The PDK used here is IHP SG13G2 with a modified .lib file: the timing, capacitance and power values were changed, while the .lef, .gds and wire RC files are unchanged. All results below are for the modified .lib, and differ from what the original PDK gives.

<file path="config.mk">
export PLATFORM = ihp-sg13g2
export DESIGN_NAME = fft_sdf_stage_ctrl
export DESIGN_NICKNAME = d
export VERILOG_FILES = /design/src/rtl/fft_sdf_stage_ctrl.sv
export SDC_FILE = /design/constraint.sdc
export NUM_CORES = 1
export LEC_CHECK = 0
export ABC_CLOCK_PERIOD_IN_PS = 3410
export BUFFER_PORTS_ARGS = -buffer_cell sg13g2_buf_4
export CAP_MARGIN = 20
export CORE_AREA = 24 24 87 90
export CTS_BUF_LIST = sg13g2_buf_16
export DETAILED_ROUTE_END_ITERATION = 6
export DIE_AREA = 0 0 111 114
export GPL_TIMING_DRIVEN = 0
export LIB_FILES = /design/modified/sg13g2_stdcell_typ_1p20V_25C.lib
export MAX_ROUTING_LAYER = Metal4
export REMOVE_ABC_BUFFERS = 1
export SLEW_MARGIN = 30
export SYNTH_ARGS = -nofsm -noshare
export SYNTH_HDL_FRONTEND = slang
export SYNTH_SLANG_ARGS = --single-unit
export TNS_END_PERCENT = 50
</file>
<file path="constraint.sdc">
create_clock -name clk -period 3.41 [get_ports clk]
set_clock_uncertainty 0.15 [all_clocks]
set_input_delay 0.341 -clock clk [delete_from_list [all_inputs] [get_ports clk]]
set_output_delay 0.341 -clock clk [all_outputs]
set_load 0.02 [all_outputs]
</file>
<file path="src/rtl/fft_sdf_stage_ctrl.sv">
// Sequencing controller for one radix-2 single-path delay-feedback FFT stage.
// Drives delay-line shift, butterfly select, twiddle address and output framing.
module fft_sdf_stage_ctrl #(
    parameter int unsigned N_HALF = 8,
    parameter int unsigned AW     = 3
) (
    input  logic          clk,
    input  logic          rstn,
    input  logic          din_valid,
    input  logic          din_sop,
    output logic          din_ready,
    input  logic          flush,
    output logic          sr_en,
    output logic          bf_sel,
    output logic [AW-1:0] tw_addr,
    output logic          dout_valid,
    output logic          dout_sop,
    output logic          dout_eop,
    output logic          sop_err
);

    typedef enum logic [2:0] {StIdle, StFill, StBfly, StWait, StDrain} state_e;

    localparam logic [AW-1:0] CntLast = AW'(N_HALF - 1);
    localparam logic [AW-1:0] CntOne  = AW'(1);

    state_e        state_q, state_d;
    logic [AW-1:0] cnt_q, cnt_d;
    logic          pend_q, pend_d;
    logic          sr_en_d, bf_sel_d, dout_valid_d, dout_sop_d, dout_eop_d, sop_err_d;
    logic [AW-1:0] tw_addr_d;
    logic          accept;
    logic          cnt_last;

    assign din_ready = (state_q != StDrain);
    assign accept    = din_valid & din_ready;
    assign cnt_last  = (cnt_q == CntLast);

    always_comb begin
        state_d      = state_q;
        cnt_d        = cnt_q;
        pend_d       = pend_q;
        sr_en_d      = 1'b0;
        bf_sel_d     = 1'b0;
        tw_addr_d    = tw_addr;
        dout_valid_d = 1'b0;
        dout_sop_d   = 1'b0;
        dout_eop_d   = 1'b0;
        sop_err_d    = 1'b0;

        unique case (state_q)
            StIdle: begin
                if (accept) begin
                    if (din_sop) begin
                        sr_en_d = 1'b1;
                        cnt_d   = CntOne;
                        state_d = StFill;
                    end else begin
                        sop_err_d = 1'b1;
                    end
                end
            end
            StFill, StBfly: begin
                if (accept) begin
                    sr_en_d = 1'b1;
                    if (din_sop) begin
                        // Restart: the sample opens a new frame, any pending drain keeps flowing.
                        sop_err_d    = 1'b1;
                        dout_valid_d = pend_q;
                        cnt_d        = CntOne;
                        state_d      = StFill;
                    end else if (state_q == StFill) begin
                        dout_valid_d = pend_q;
                        dout_eop_d   = pend_q & cnt_last;
                        cnt_d        = cnt_q + 1'b1;
                        if (cnt_last) begin
                            cnt_d   = '0;
                            pend_d  = 1'b0;
                            state_d = StBfly;
                        end
                    end else begin
                        bf_sel_d     = 1'b1;
                        tw_addr_d    = cnt_q;
                        dout_valid_d = 1'b1;
                        dout_sop_d   = (cnt_q == '0);
                        cnt_d        = cnt_q + 1'b1;
                        if (cnt_last) begin
                            cnt_d   = '0;
                            pend_d  = 1'b1;
                            state_d = StWait;
                        end
                    end
                end
            end
            StWait: begin
                if (accept) begin
                    if (din_sop) begin
                        sr_en_d      = 1'b1;
                        dout_valid_d = pend_q;
                        cnt_d        = CntOne;
                        state_d      = StFill;
                    end else begin
                        sop_err_d = 1'b1;
                    end
                end else if (flush) begin
                    cnt_d   = '0;
                    state_d = StDrain;
                end
            end
            StDrain: begin
                sr_en_d      = 1'b1;
                dout_valid_d = 1'b1;
                dout_eop_d   = cnt_last;
                cnt_d        = cnt_q + 1'b1;
                if (cnt_last) begin
                    cnt_d   = '0;
                    pend_d  = 1'b0;
                    state_d = StIdle;
                end
            end
            default: state_d = StIdle;
        endcase
    end

    always_ff @(posedge clk or negedge rstn) begin
        if (!rstn) begin
            state_q    <= StIdle;
            cnt_q      <= '0;
            pend_q     <= 1'b0;
            sr_en      <= 1'b0;
            bf_sel     <= 1'b0;
            tw_addr    <= '0;
            dout_valid <= 1'b0;
            dout_sop   <= 1'b0;
            dout_eop   <= 1'b0;
            sop_err    <= 1'b0;
        end else begin
            state_q    <= state_d;
            cnt_q      <= cnt_d;
            pend_q     <= pend_d;
            sr_en      <= sr_en_d;
            bf_sel     <= bf_sel_d;
            tw_addr    <= tw_addr_d;
            dout_valid <= dout_valid_d;
            dout_sop   <= dout_sop_d;
            dout_eop   <= dout_eop_d;
            sop_err    <= sop_err_d;
        end
    end

endmodule

</file>
<file path="ihp-sg13g2_excerpts/config.mk">
# Some lines of ihp-sg13g2/config.mk
# The design's config.mk overrides what is set with ?=.
export DONT_USE_CELLS += \
sg13g2_lgcp_1 \
sg13g2_sighold \
sg13g2_slgcp_1 \
sg13g2_dfrbp_2
export IO_PLACER_V ?= Metal2
export IO_PLACER_H ?= Metal3
export MIN_ROUTING_LAYER    ?= Metal2
export MAX_ROUTING_LAYER    ?= Metal5
</file>
<file path="ihp-sg13g2_excerpts/tech.lef">
# Some lines of ihp-sg13g2/lef/sg13g2_tech.lef
LAYER Metal2
  TYPE ROUTING ;
  DIRECTION VERTICAL ;
  PITCH 0.48 ;
  WIDTH 0.20 ;
END Metal2
LAYER Metal3
  TYPE ROUTING ;
  DIRECTION HORIZONTAL ;
  PITCH 0.42 ;
  WIDTH 0.20 ;
END Metal3
LAYER Metal4
  TYPE ROUTING ;
  DIRECTION VERTICAL ;
  PITCH 0.48 ;
  WIDTH 0.20 ;
END Metal4
LAYER Metal5
  TYPE ROUTING ;
  DIRECTION HORIZONTAL ;
  PITCH 0.42 ;
  WIDTH 0.20 ;
END Metal5
# Some lines of ihp-sg13g2/lef/sg13g2_stdcell.lef
SITE CoreSite
  CLASS CORE ;
  SIZE 0.48 BY 3.78 ;
END CoreSite
</file>
<file path="ihp-sg13g2_excerpts/setRC.tcl">
# Some lines of ihp-sg13g2/setRC.tcl
# kohm/um and pF/um, for estimates until the routed wires are extracted.
set_layer_rc -layer Metal2 -resistance 2.53519E-03 -capacitance 1.69121E-04
set_layer_rc -layer Metal3 -resistance 1.54329E-03 -capacitance 1.82832E-04
set_layer_rc -layer Metal4 -resistance 6.31424E-04 -capacitance 1.66454E-04
set_layer_rc -layer Metal5 -resistance 6.84051E-04 -capacitance 8.57431E-05
set_wire_rc -signal -resistance 2.07259E-03 -capacitance 1.73072E-04
set_wire_rc -clock -resistance 2.48603E-03 -capacitance 1.44812E-04
</file>
<file path="ihp-sg13g2_excerpts/modified/cells.lib">
/* modified .lib (not the original values) */
/* An excerpt, not the whole library; the values are the modified ones that the flow read. It holds,
   for a selection of cell families, the type with the most total area after synthesis of the first
   run. It also covers part of the worst setup path after layout of the first run. Delay tables are
   given for some arcs of that path, cut to the rows and columns near its slews and loads. Where
   several tables fit an arc's edges, the slowest sets its delay; tables that set no delay on this
   path are left out. Further tables are examples, with their first few index points only. Other
   cells, attributes and tables are omitted. */
/* /design/modified/sg13g2_stdcell_typ_1p20V_25C.lib (modified) */
library (sg13g2_stdcell_typ_1p20V_25C) {
  delay_model : table_lookup;
  capacitive_load_unit (1,pf);
  leakage_power_unit : "1pW";
  time_unit : "1ns";
  voltage_unit : "1V";
  input_threshold_pct_fall : 50;
  input_threshold_pct_rise : 50;
  nom_voltage : 1.2;
  output_threshold_pct_fall : 50;
  output_threshold_pct_rise : 50;
  slew_lower_threshold_pct_fall : 20;
  slew_lower_threshold_pct_rise : 20;
  slew_upper_threshold_pct_fall : 80;
  slew_upper_threshold_pct_rise : 80;
  power_lut_template (POWER_7x7ds1) {
    variable_1 : input_transition_time;
    variable_2 : total_output_net_capacitance;
  }
  lu_table_template (TIMING_DELAY_7x7ds1) {
    variable_1 : input_net_transition;
    variable_2 : total_output_net_capacitance;
  }
  power_lut_template (passive_POWER_7x1ds1) {
    variable_1 : input_transition_time;
  }
  cell (sg13g2_a21oi_1) {
    area : 9.072;
    cell_leakage_power : 101.885;
    pin (Y) {
      direction : "output";
      function : "!((A1*A2)+B1)";
    }
    pin (A1) {
      direction : "input";
      capacitance : 0.00232072;
    }
    pin (A2) {
      direction : "input";
      capacitance : 0.00234811;
    }
    pin (B1) {
      direction : "input";
      capacitance : 0.00221628;
    }
  }
  cell (sg13g2_a22oi_1) {
    area : 10.8486;
    pin (Y) {
      direction : "output";
      function : "!((A1*A2)+(B1*B2))";
      timing () {
        related_pin : "B1";
        timing_sense : negative_unate;
        timing_type : combinational;
        when : "(A1 * !A2)";
        cell_rise (TIMING_DELAY_7x7ds1) {
          index_1 ("0.0186, 0.0966");
          index_2 ("0.001, 0.0234");
          values ( \
            "0.0678445, 0.225249", \
            "0.104236, 0.26802" \
          );
        }
      }
    }
    pin (A1) {
      direction : "input";
      capacitance : 0.00238978;
    }
    pin (A2) {
      direction : "input";
      capacitance : 0.00238368;
    }
    pin (B1) {
      direction : "input";
      capacitance : 0.00233916;
    }
    pin (B2) {
      direction : "input";
      capacitance : 0.00232185;
    }
  }
  cell (sg13g2_and2_1) {
    area : 9.072;
    cell_leakage_power : 116.969;
    pin (X) {
      direction : "output";
      function : "(A*B)";
      timing () {
        related_pin : "A";
        timing_sense : positive_unate;
        timing_type : combinational;
        cell_rise (TIMING_DELAY_7x7ds1) {
          index_1 ("0.0186, 0.0966");
          index_2 ("0.001, 0.0234, 0.039");
          values ( \
            "0.0636456, 0.129679, 0.171634", \
            "0.0945477, 0.161515, 0.203397" \
          );
        }
      }
    }
    pin (A) {
      direction : "input";
      capacitance : 0.00183064;
    }
    pin (B) {
      direction : "input";
      capacitance : 0.00182601;
    }
  }
  cell (sg13g2_buf_1) {
    area : 7.2576;
    pin (X) {
      direction : "output";
      function : "A";
      timing () {
        related_pin : "A";
        timing_sense : positive_unate;
        timing_type : combinational;
        cell_fall (TIMING_DELAY_7x7ds1) {
          index_1 ("0.0186, 0.0966, 0.174, 0.3294");
          index_2 ("0.0234, 0.039");
          values ( \
            "0.127311, 0.168473", \
            "0.16772, 0.20896", \
            "0.192888, 0.234256", \
            "0.229615, 0.270871" \
          );
        }
      }
    }
    pin (A) {
      direction : "input";
      capacitance : 0.00169754;
    }
  }
  cell (sg13g2_buf_8) {
    area : 23.5872;
    cell_leakage_power : 664.982;
    pin (X) {
      direction : "output";
      function : "A";
    }
    pin (A) {
      direction : "input";
      capacitance : 0.00642433;
    }
  }
  cell (sg13g2_dfrbpq_1) {
    area : 48.9888;
    cell_leakage_power : 454.359;
    pin (Q) {
      direction : "output";
      function : "IQ";
      timing () {
        related_pin : "CLK";
        timing_sense : non_unate;
        timing_type : rising_edge;
        cell_fall (TIMING_DELAY_7x7ds1) {
          index_1 ("0.0186, 0.0966, 0.174");
          index_2 ("0.001, 0.0234");
          values ( \
            "0.239142, 0.324133", \
            "0.297436, 0.382622", \
            "0.336624, 0.421766" \
          );
        }
      }
    }
    pin (CLK) {
      direction : "input";
      capacitance : 0.00271429;
      internal_power () {
        rise_power (passive_POWER_7x1ds1) {
          index_1 ("0.0186, 0.0966, 0.174");
          values ( \
            "0.00784323, 0.00756895, 0.0075877" \
          );
        }
      }
    }
    pin (D) {
      direction : "input";
      capacitance : 0.00139123;
    }
    pin (RESET_B) {
      direction : "input";
      capacitance : 0.00498493;
    }
    ff (IQ,IQN) {
      clear : "RESET_B'";
      clocked_on : "CLK";
      next_state : "D";
    }
  }
  cell (sg13g2_inv_1) {
    area : 5.4432;
    cell_leakage_power : 48.5125;
    pin (Y) {
      direction : "output";
      function : "!(A)";
      timing () {
        related_pin : "A";
        timing_sense : negative_unate;
        timing_type : combinational;
        cell_rise (TIMING_DELAY_7x7ds1) {
          index_1 ("0.0186, 0.0966, 0.174");
          index_2 ("0.001, 0.0234");
          values ( \
            "0.0224155, 0.0925376", \
            "0.0434184, 0.138843", \
            "0.0539106, 0.175523" \
          );
        }
      }
    }
    pin (A) {
      direction : "input";
      capacitance : 0.00278143;
    }
  }
  cell (sg13g2_mux2_1) {
    area : 18.144;
    cell_leakage_power : 231.559;
    pin (X) {
      direction : "output";
      function : "(!S*A0)+(S*A1)";
      timing () {
        related_pin : "S";
        timing_sense : negative_unate;
        timing_type : combinational;
        when : "(A0 * !A1)";
        cell_fall (TIMING_DELAY_7x7ds1) {
          index_1 ("0.0966, 0.174, 0.3294");
          index_2 ("0.001, 0.0234");
          values ( \
            "0.266588, 0.368895", \
            "0.299562, 0.401687", \
            "0.346862, 0.449133" \
          );
        }
      }
      internal_power () {
        related_pin : "S";
        rise_power (POWER_7x7ds1) {
          index_1 ("0.0186, 0.0966, 0.174");
          index_2 ("0.001, 0.0234");
          values ( \
            "0.00962138, 0.0100248", \
            "0.00952456, 0.00990753", \
            "0.00949148, 0.00979941" \
          );
        }
      }
    }
    pin (A0) {
      direction : "input";
      capacitance : 0.00236347;
    }
    pin (A1) {
      direction : "input";
      capacitance : 0.00245192;
    }
    pin (S) {
      direction : "input";
      capacitance : 0.00429276;
    }
  }
  cell (sg13g2_nand2_1) {
    area : 7.2576;
    pin (Y) {
      direction : "output";
      function : "!(A*B)";
      timing () {
        related_pin : "B";
        timing_sense : negative_unate;
        timing_type : combinational;
        cell_fall (TIMING_DELAY_7x7ds1) {
          index_1 ("0.0966, 0.174");
          index_2 ("0.001, 0.0234");
          values ( \
            "0.0614852, 0.170012", \
            "0.0761903, 0.20225" \
          );
        }
      }
    }
    pin (A) {
      direction : "input";
      capacitance : 0.00242418;
    }
    pin (B) {
      direction : "input";
      capacitance : 0.00250162;
    }
  }
  cell (sg13g2_nand3_1) {
    area : 9.072;
    cell_leakage_power : 69.7478;
    pin (Y) {
      direction : "output";
      function : "!(A*B*C)";
    }
    pin (A) {
      direction : "input";
      capacitance : 0.00241901;
    }
    pin (B) {
      direction : "input";
      capacitance : 0.00252797;
    }
    pin (C) {
      direction : "input";
      capacitance : 0.0025025;
    }
  }
  cell (sg13g2_nor2_1) {
    area : 7.2576;
    cell_leakage_power : 51.4126;
    pin (Y) {
      direction : "output";
      function : "!(A+B)";
    }
    pin (A) {
      direction : "input";
      capacitance : 0.00316231;
    }
    pin (B) {
      direction : "input";
      capacitance : 0.00303582;
    }
  }
  cell (sg13g2_nor2b_2) {
    area : 12.7008;
    pin (Y) {
      direction : "output";
      function : "!(A+!B_N)";
      timing () {
        related_pin : "B_N";
        timing_sense : positive_unate;
        timing_type : combinational;
        cell_fall (TIMING_DELAY_7x7ds1) {
          index_1 ("0.0186, 0.0966, 0.174, 0.3294");
          index_2 ("0.001, 0.0468");
          values ( \
            "0.0616436, 0.114204", \
            "0.0940192, 0.147503", \
            "0.115704, 0.170416", \
            "0.146973, 0.204332" \
          );
        }
      }
    }
    pin (A) {
      direction : "input";
      capacitance : 0.00589852;
    }
    pin (B_N) {
      direction : "input";
      capacitance : 0.00278769;
    }
  }
  cell (sg13g2_o21ai_1) {
    area : 9.072;
    cell_leakage_power : 92.4472;
    pin (Y) {
      direction : "output";
      function : "!((A1+A2)*B1)";
      timing () {
        related_pin : "A2";
        timing_sense : negative_unate;
        timing_type : combinational;
        cell_rise (TIMING_DELAY_7x7ds1) {
          index_1 ("0.0186, 0.0966, 0.174");
          index_2 ("0.001, 0.0234");
          values ( \
            "0.0695957, 0.257473", \
            "0.104598, 0.29987", \
            "0.129165, 0.341286" \
          );
        }
      }
      internal_power () {
        related_pin : "B1";
        rise_power (POWER_7x7ds1) {
          index_1 ("0.0186, 0.0966, 0.174");
          index_2 ("0.001, 0.0234");
          values ( \
            "0.00115651, 0.00150723", \
            "0.00105178, 0.00134604", \
            "0.00115304, 0.00124726" \
          );
        }
      }
    }
    pin (A1) {
      direction : "input";
      capacitance : 0.0028321;
    }
    pin (A2) {
      direction : "input";
      capacitance : 0.0028061;
    }
    pin (B1) {
      direction : "input";
      capacitance : 0.00269609;
    }
  }
  cell (sg13g2_xnor2_1) {
    area : 14.5152;
    cell_leakage_power : 190.872;
    pin (Y) {
      direction : "output";
      function : "!(A^B)";
      timing () {
        related_pin : "A";
        timing_sense : non_unate;
        timing_type : combinational;
        cell_rise (TIMING_DELAY_7x7ds1) {
          index_1 ("0.0186, 0.0966, 0.174");
          index_2 ("0.001, 0.0234");
          values ( \
            "0.0652753, 0.223698", \
            "0.0983254, 0.2623", \
            "0.118857, 0.29564" \
          );
        }
      }
    }
    pin (A) {
      direction : "input";
      capacitance : 0.00404769;
    }
    pin (B) {
      direction : "input";
      capacitance : 0.00366358;
    }
  }
}
</file>
# results with the modified .lib
## Cells and area after synthesis of the first run, for the excerpt's cell types

Cells by type:

| cell type | count | area (um^2) |
|---|---|---|
| dfrbpq_1 | 16 | 783.8 |
| mux2_1 | 6 | 108.9 |
| o21ai_1 | 11 | 99.8 |
| nor2_1 | 11 | 79.8 |
| a21oi_1 | 7 | 63.5 |
| buf_8 | 2 | 47.2 |
| nand3_1 | 5 | 45.4 |
| buf_1 | 5 | 36.3 |
| nor2b_2 | 2 | 25.4 |
| inv_1 | 4 | 21.8 |
| nand2_1 | 3 | 21.8 |
| a22oi_1 | 2 | 21.7 |
| and2_1 | 2 | 18.1 |
| xnor2_1 | 1 | 14.5 |
| other types (11) | 27 | 335.7 |
| all cells | 104 | 1,723.6 |

## Cell delays on the worst setup path of the routed design of the first run

With extracted wires. A load is pins plus wire; the timer also models wire resistance, so a delay can differ from the table's value at that load.

- Path type: reg2reg
- Clock arrival at the launching flip-flop: 0.1471 ns

Arcs:

| cell type | timing arc | transitions | wire delay to the input (ns) | input transition (ns) | output load (pF) | arc delay (ns) |
|---|---|---|---|---|---|---|
| dfrbpq_1 | CLK -> Q | rise -> fall | 0.0000 | 0.0220 | 0.0083 | 0.2694 |
| buf_1 | A -> X | fall -> fall | 0.0000 | 0.0533 | 0.0383 | 0.1844 |
| buf_1 | A -> X | fall -> fall | 0.0005 | 0.1460 | 0.0340 | 0.2117 |
| nor2b_2 | B_N -> Y | fall -> fall | 0.0002 | 0.1316 | 0.0110 | 0.1156 |
| o21ai_1 | A2 -> Y | fall -> rise | 0.0000 | 0.0415 | 0.0085 | 0.1434 |
| nand2_1 | B -> Y | rise -> fall | 0.0001 | 0.1399 | 0.0034 | 0.0825 |
| a22oi_1 | B1 -> Y | fall -> rise | 0.0000 | 0.0464 | 0.0125 | 0.1627 |
| mux2_1 | S -> X | rise -> fall | 0.0002 | 0.1859 | 0.0023 | 0.3089 |

- Data arrival time: 1.6267 ns
- Data required time: 3.2132 ns
- Slack: 1.5865 ns

# results with the modified .lib
==> impl_metrics.tcl, run 1 <==
set metrics [dict create \
    status "complete, no violations" \
    ys_warn_count 1 \
    cp_data_arrival_time_ns 1.63 \
    yosysTopAreaCell "dfrbpq_1" \
    cts_tree "done" \
    cts_setup_buffers 0 \
    crit_top_cell "buf_1" \
    dr_total_vias 808 \
    area_growth_pct 22.5 \
    cts_hold_buf 0 \
    die_area_um2 12700 \
    rows 16 \
    yosys.area.top_type_share 0.455 \
    ant_nets 0 \
    final_core_util 0.555 \
    drive_gt1_frac 0.189 \
    core-area_um2 3800 \
    fin_crit_sh 0.535 \
    dp.cells 122 \
    nWellTaps 0 \
    dieWidth_um 111 \
    drc_errors 0 \
    rsz0062_at_grt "no" \
    powerDensity_nw_per_um2 331 \
    grt_usage 0.0499 \
    hold_viol 0 \
    fin_tns_setup_ns 0 \
    hp-class "primary input to async pin" \
    viasPerCell 6.36 \
    maxCapViolations 0 \
    cp_max_fo 8 \
    crit_type "flop to flop" \
    antenna_cells 0 \
    fp.dieH_um 114 \
    period_needed_ns 1.82 \
    worstSetupStartpointType "flop" \
    routedWlPerCell_um 23.3 \
    clockBufferDepth 2 \
    first_pass_iters 4 \
    tightest_slew_ns 0.253 \
    drv_slew 0 \
    regArea_um2 784 \
    path_clk_slew_ns 0.02 \
    p_leak_uw 0.121 \
    dp_hpwl_mm 2.38 \
    antenna_found_initial 0 \
    yosysUniqueCellTypes 25 \
    grt_max_degree 9 \
    drv_fanout 0 \
    cp_slowest_cell "mux2_1" \
    design.portCount 15 \
    multi_input_area_um2 789 \
    root_buffer "buf_16" \
    grt-ovfl-total 0 \
    fillers 203 \
    cts_max_level 2 \
    fmax_mhz 548 \
    grt_pass1_vias 834 \
    syn_avg_cell_area_um2 16.6 \
    grt_pass1_wl_mm 4.99 \
    required_ns 3.21 \
    maxSlewHeadroom 0.899 \
    initial_core_util 0.453 \
    fin_cells 127 \
    io_buffers 14 \
    synth_top_flop_cell "dfrbpq_1" \
    cp-end-kind "flop" \
    place_congestion 0.603 \
    cts_sinks 16 \
    netlist_instances 104 \
    post_cts_resized 0 \
    clock_latency_ns 0.15 \
    cp.buffers_inverters 2 \
    cp_cell_sequence "buf_1 > buf_1 > nor2b_2 > o21ai_1 > nand2_1 > a22oi_1 > mux2_1" \
    ys_seq_area_frac 0.455 \
    peakVddDrop_v 0.00130 \
    cpPeakStageDelay_ns 0.31 \
    drt-initial-drc-count 83 \
    nNetsFinal 134 \
    numCtsBuffers 5 \
    mappedNetlistArea_um2 1720 \
    final-setup-viol-count 0 \
    cp_top_family "buffers and inverters" \
    drt-total-wl_mm 2.95 \
    synth_area_leaders "dfrbpq_1 (45%), mux2_1 (6.3%), o21ai_1 (5.8%)" \
    synth_seq_cells 16 \
]
## report_power, final
part / total [uW] / switching (uW) / internal, uW
Sequential: 254 / 17.9 / 236
Clock: 209 / 54.3 / 155
Combinational: 236 / 135 / 101
## cells in the mapped netlist (2+ instances only)
cell type  number
nand3b_1        3
nor2b_1         4
nor4_1          3
a22oi_1         2
nand2b_1        4
o21ai_1        11
nor3_1          4
a21oi_1         7
nor2b_2         2
and2_1          2
dfrbpq_1       16
inv_1           4
nand2_1         3
nor2_1         11
buf_8           2
buf_1           5
nand3_1         5
a21o_1          4
mux2_1          6
## final cells by class
| cell class | count | area share |
|---|---|---|
| Clock buffer | 5 | 0.107 |
| Sequential cell | 16 | 0.371 |
| Multi-Input combinational cell | 76 | 0.374 |
| Timing Repair Buffer | 26 | 0.137 |
| Inverter | 4 | 0.0103 |
## state kept, by name, indices dropped and copies added, names as in the netlist
| signal | cells |
|---|---|
| cnt_q | 3 |
| bf_sel | 1 |
| dout_sop | 1 |
| state_q | 3 |
| sr_en | 1 |
| tw_addr | 3 |
| sop_err | 1 |
| dout_valid | 1 |
| pend_q | 1 |
| dout_eop | 1 |
## metrics by stage
step	hold slack [ns]	total power (uW)	worst slack [ns]	cell area (um2)
2_1_floorplan	0.245	407	1.87	1590
3_3_place_gp	0.272	474	1.64	1800
3_5_place_dp	0.279	492	1.61	1890
4_1_cts	0.292	705	1.59	2110
5_1_grt	0.292	748	1.47	2110
6_report	0.288	700	1.59	2110
## cells by family (layout without fill, tap and decap cells)
logic type / count (synthesis) / count (layout) / synth area share
buf+inv: 12 / 35 / 0.0874
simple gates: 45 / 45 / 0.249
compound gates: 24 / 24 / 0.137
flops: 16 / 16 / 0.455
mux: 6 / 6 / 0.0632
xor+xnor: 1 / 1 / 0.00842
## final timing paths
path                       startpoint    endpoint  slack (ns)  depth (start not counted)
max reg2reg                state_q[0]  state_q[0]        1.59                          7
min                              rstn  tw_addr[1]        0.29                          1
min in group clk             cnt_q[2]    dout_sop        0.29                          1
min reg2reg                  cnt_q[2]    dout_sop        0.29                          1
max                        state_q[0]  state_q[0]        1.59                          7
max in group asynchronous        rstn  state_q[2]        2.14                          3
## layer usage
metal / global-route usage / routed length (um) / vias to the layer above
Metal1: - / - / 420
Metal2: 0.0918 / 1610 / 372
Metal3: 0.0523 / 1270 / 16
Metal4: 0.00463 / 76 / 0
Metal5: - / 0 / -
## layout by cell type (no fill, tap or decap), types with 5 or more instances in the layout
master    synthesis  layout
a21oi_1           7       7
buf_1             5      12
buf_16            1       5
buf_4             0      14
dfrbpq_1         16      16
mux2_1            6       6
nand3_1           5       5
nor2_1           11      11
o21ai_1          11      11
No activity file was read; power rests on OpenSTA's default activity.
==> run 2, diff against run 1 <==
--- a/config.mk
+++ b/config.mk
@@ -5,7 +5,8 @@
 export SDC_FILE = /design/constraint.sdc
 export NUM_CORES = 1
 export LEC_CHECK = 0
-export ABC_CLOCK_PERIOD_IN_PS = 3410
+export ABC_AREA = 1
+export ABC_CLOCK_PERIOD_IN_PS = 1500
 export BUFFER_PORTS_ARGS = -buffer_cell sg13g2_buf_4
 export CAP_MARGIN = 20
 export CORE_AREA = 24 24 87 90
@@ -15,6 +16,7 @@
 export GPL_TIMING_DRIVEN = 0
 export LIB_FILES = /design/modified/sg13g2_stdcell_typ_1p20V_25C.lib
 export MAX_ROUTING_LAYER = Metal4
+export PLACE_DENSITY = 0.68
 export REMOVE_ABC_BUFFERS = 1
 export SLEW_MARGIN = 30
 export SYNTH_ARGS = -nofsm -noshare
==> constraint.sdc (replaced) <==
create_clock -name clk -period 1.5 [get_ports clk]
set_clock_uncertainty 0.15 [all_clocks]
set_input_delay 0.15 -clock clk [delete_from_list [all_inputs] [get_ports clk]]
set_output_delay 0.15 -clock clk [all_outputs]
set_load 0.02 [all_outputs]
# results with the modified .lib
==> run 2 against run 1 <==
Compared with the run above: clock power grew 130%; global-route usage rose by 0.29 points; hold slack worse by 0.21 ns; clock-buffer cell count unchanged; die area unchanged; combinational power up 120%; cell count grew 17%; power increased by 130%; fmax up 33%; sequential cell count unchanged; critical endpoint is now pend_q; highest routed layer unchanged.
==> impl_metrics.tcl, run 2 <==
set metrics [dict create \
    r2r-start "state_q[1]" \
    final_area_um2 2120 \
    ys_warn_count 1 \
    root_buffer "buf_16" \
    routedWlPerCell_um 20.0 \
    crit_type "flop to flop" \
    hp-class "primary input to flop" \
    ys_seq_area_frac 0.450 \
    drv_slew 0 \
    cts_max_level 2 \
    critPathCapture "pend_q" \
    reg2reg_depth 9 \
    p_sw_frac 0.332 \
    period_needed_ns 1.37 \
    initial_core_util 0.458 \
    required_ns 1.32 \
    hold_viol 0 \
    first_pass_iters 4 \
    numCtsBuffers 5 \
    dp_hpwl_mm 2.35 \
    drc_errors 0 \
    rows 16 \
    crit_top_cell "nor2_1" \
    netlist_instances 127 \
    min_from "din_valid" \
    fmax_mhz 728 \
    cp_top_family "simple AND/OR/NAND/NOR gates" \
    antenna_cells 0 \
    drt-total-wl_mm 2.95 \
    busiest_layer "Metal2" \
    maxSlewHeadroom 0.894 \
    nWellTaps 0 \
    grt-ovfl-total 0 \
    worstSetupStartpointType "flop" \
    pwr-share-comb 0.319 \
    die_area_um2 12700 \
    final_cell_mix "nand2_1 (36), nor2_1 (19), buf_4 (14)" \
    status "complete, no violations" \
    maxCapViolations 0 \
    grt_use_metal3 0.0571 \
    drt-initial-drc-count 125 \
    cts_tree "done" \
    cpPeakStageDelay_ns 0.33 \
    synth_area_leaders "dfrbpq_1 (45%), nand2_1 (15%), nor2_1 (7.9%)" \
    tightest_slew_ns 0.266 \
    cp_data_arrival_time_ns 1.19 \
    r2r_setup_slack_ns 0.13 \
    yosys.area.top_type_share 0.450 \
    cp_slowest_cell "dfrbpq_2" \
    cp-startpoint "state_q[1]" \
    p_clk_frac 0.297 \
    drv_fanout 0 \
    fin_tns_setup_ns 0 \
    grt_pass1_vias 860 \
    yosysTopAreaCell "dfrbpq_1" \
    grt_usage 0.0527 \
    yosys.cell_count.top_type "nand2_1" \
    syn_avg_cell_area_um2 13.7 \
    core-area_um2 3800 \
    p_leak_uw 0.117 \
    place_congestion 0.603 \
    place_area_um2 1890 \
    dp.cells 143 \
    yosysUniqueCellTypes 20 \
    fin_cells 148 \
    design.portCount 15 \
    area_growth_pct 22.0 \
    final-setup-viol-count 0 \
    fp.dieH_um 114 \
    antenna_found_initial 0 \
    peakVddDrop_v 0.00497 \
    synth_top_flop_cell "dfrbpq_1" \
    clockBufferDepth 2 \
    metal2_usage 0.0995 \
    power.internal_uw 1080 \
    grt_pass1_wl_mm 5.00 \
    grt_use_metal4 0 \
    cts_hold_buf 0 \
    power_frac_seq 0.384 \
    dr_total_vias 834 \
    cp_max_fo 8 \
    power_uw 1620 \
    io_buffers 14 \
    power.net_switching_uw 537 \
    metal2Wirelength_mm 1.61 \
    nNetsFinal 155 \
    r2r-end "pend_q" \
    drive_gt1_frac 0.236 \
    route.metal4.wl_um 21 \
    final_common_cell "nand2_1" \
    dieWidth_um 111 \
    rsz0062_at_grt "no" \
    viasPerCell 5.64 \
    cts_sinks 16 \
    cp_cell_sequence "nor2_2 > nand2_2 > buf_1 > nand3_1 > nand2_1 > inv_1 > nor2_1 > nor2_1 > nor2_1" \
    path_clk_slew_ns 0.02 \
    dr_wl_metal3_mm 1.32 \
    yosys-top-cells-count "nand2_1 (37), nor2_1 (19), dfrbpq_1 (16)" \
    grt_max_degree 9 \
    mappedNetlistArea_um2 1740 \
    clock_latency_ns 0.15 \
    cp.buffers_inverters 2 \
    reg_top3 "cnt_q (3), state_q (3), tw_addr (3)" \
    fillers 213 \
    ant_nets 0 \
    powerDensity_nw_per_um2 762 \
    cp.depth 9 \
    fin_crit_sh 0.916 \
    synth_seq_cells 16 \
    cp-end-kind "flop" \
]
==> run 2: cell count changes after synthesis, moves of 4 or more <==
cell	previous run	this run
a21o_1	4	0
nand3_1	5	11
nand2_1	3	37
nor2_1	11	19
buf_1	5	0
mux2_1	6	0
inv_1	4	11
o21ai_1	11	2
==> run 2: cell type report <==
type	count	area, um2	area share
clock buffer	5	227	0.107
inverter	15	103	0.0487
multi-input combinational	93	766	0.360
sequential	16	789	0.371
timing repair buffer	19	240	0.113
==> run 2: timing repair <==
item	4_1_cts	5_1_grt
setup buffers	0	0
resized for setup	0	4
setup endpoints to repair	0	9
==> run 2: power groups by stage <==
stage	clock network, uW	registers, uW	logic (uW)
after floorplan	0	652	296
after global placement	0	615	496
after detailed placement	0	619	521
after CTS	494	617	524
after global routing	512	640	593
final	481	621	516
==> run 2: worst register-to-register path: stages, from the launching register on <==
cell,delay (ns)
dfrbpq_2,0.33
nor2_2,0.07
nand2_2,0.04
buf_1,0.18
nand3_1,0.14
nand2_1,0.06
inv_1,0.05
nor2_1,0.07
nor2_1,0.05
nor2_1,0.04
==> run 2: worst min-delay path by stage <==
stage,to,slack (ns),depth (start not counted)
floorplan,sop_err,0.11,2
global placement,sop_err,0.22,3
detailed placement,bf_sel,0.24,3
CTS,bf_sel,0.07,3
global route,tw_addr[2],0.08,1
finish,bf_sel,0.08,3
==> run 2: layer usage <==
metal	up-vias	share of wire
Metal2	367	0.55
Metal5	-	0
Metal3	7	0.45
Metal4	0	0.0071
Metal1	460	-
==> run 2: through the flow <==
stage / hold slack [ns] / util / setup WS, ns
2_1_floorplan: 0.107 / - / 0.225
3_5_place_dp: 0.236 / 0.497 / 0.0917
3_3_place_gp: 0.222 / 0.487 / 0.120
5_1_grt: 0.0835 / 0.559 / 0.0289
4_1_cts: 0.0709 / 0.556 / 0.0661
6_report: 0.0792 / 0.559 / 0.126
==> run 2: logic make-up (layout without fill, tap and decap cells) <==
logic type      count (synthesis)  count (layout)  share of synthesized area
flops                          16              16                      0.450
buf+inv                        18              39                      0.113
simple gates                   85              85                      0.396
compound gates                  8               8                     0.0417
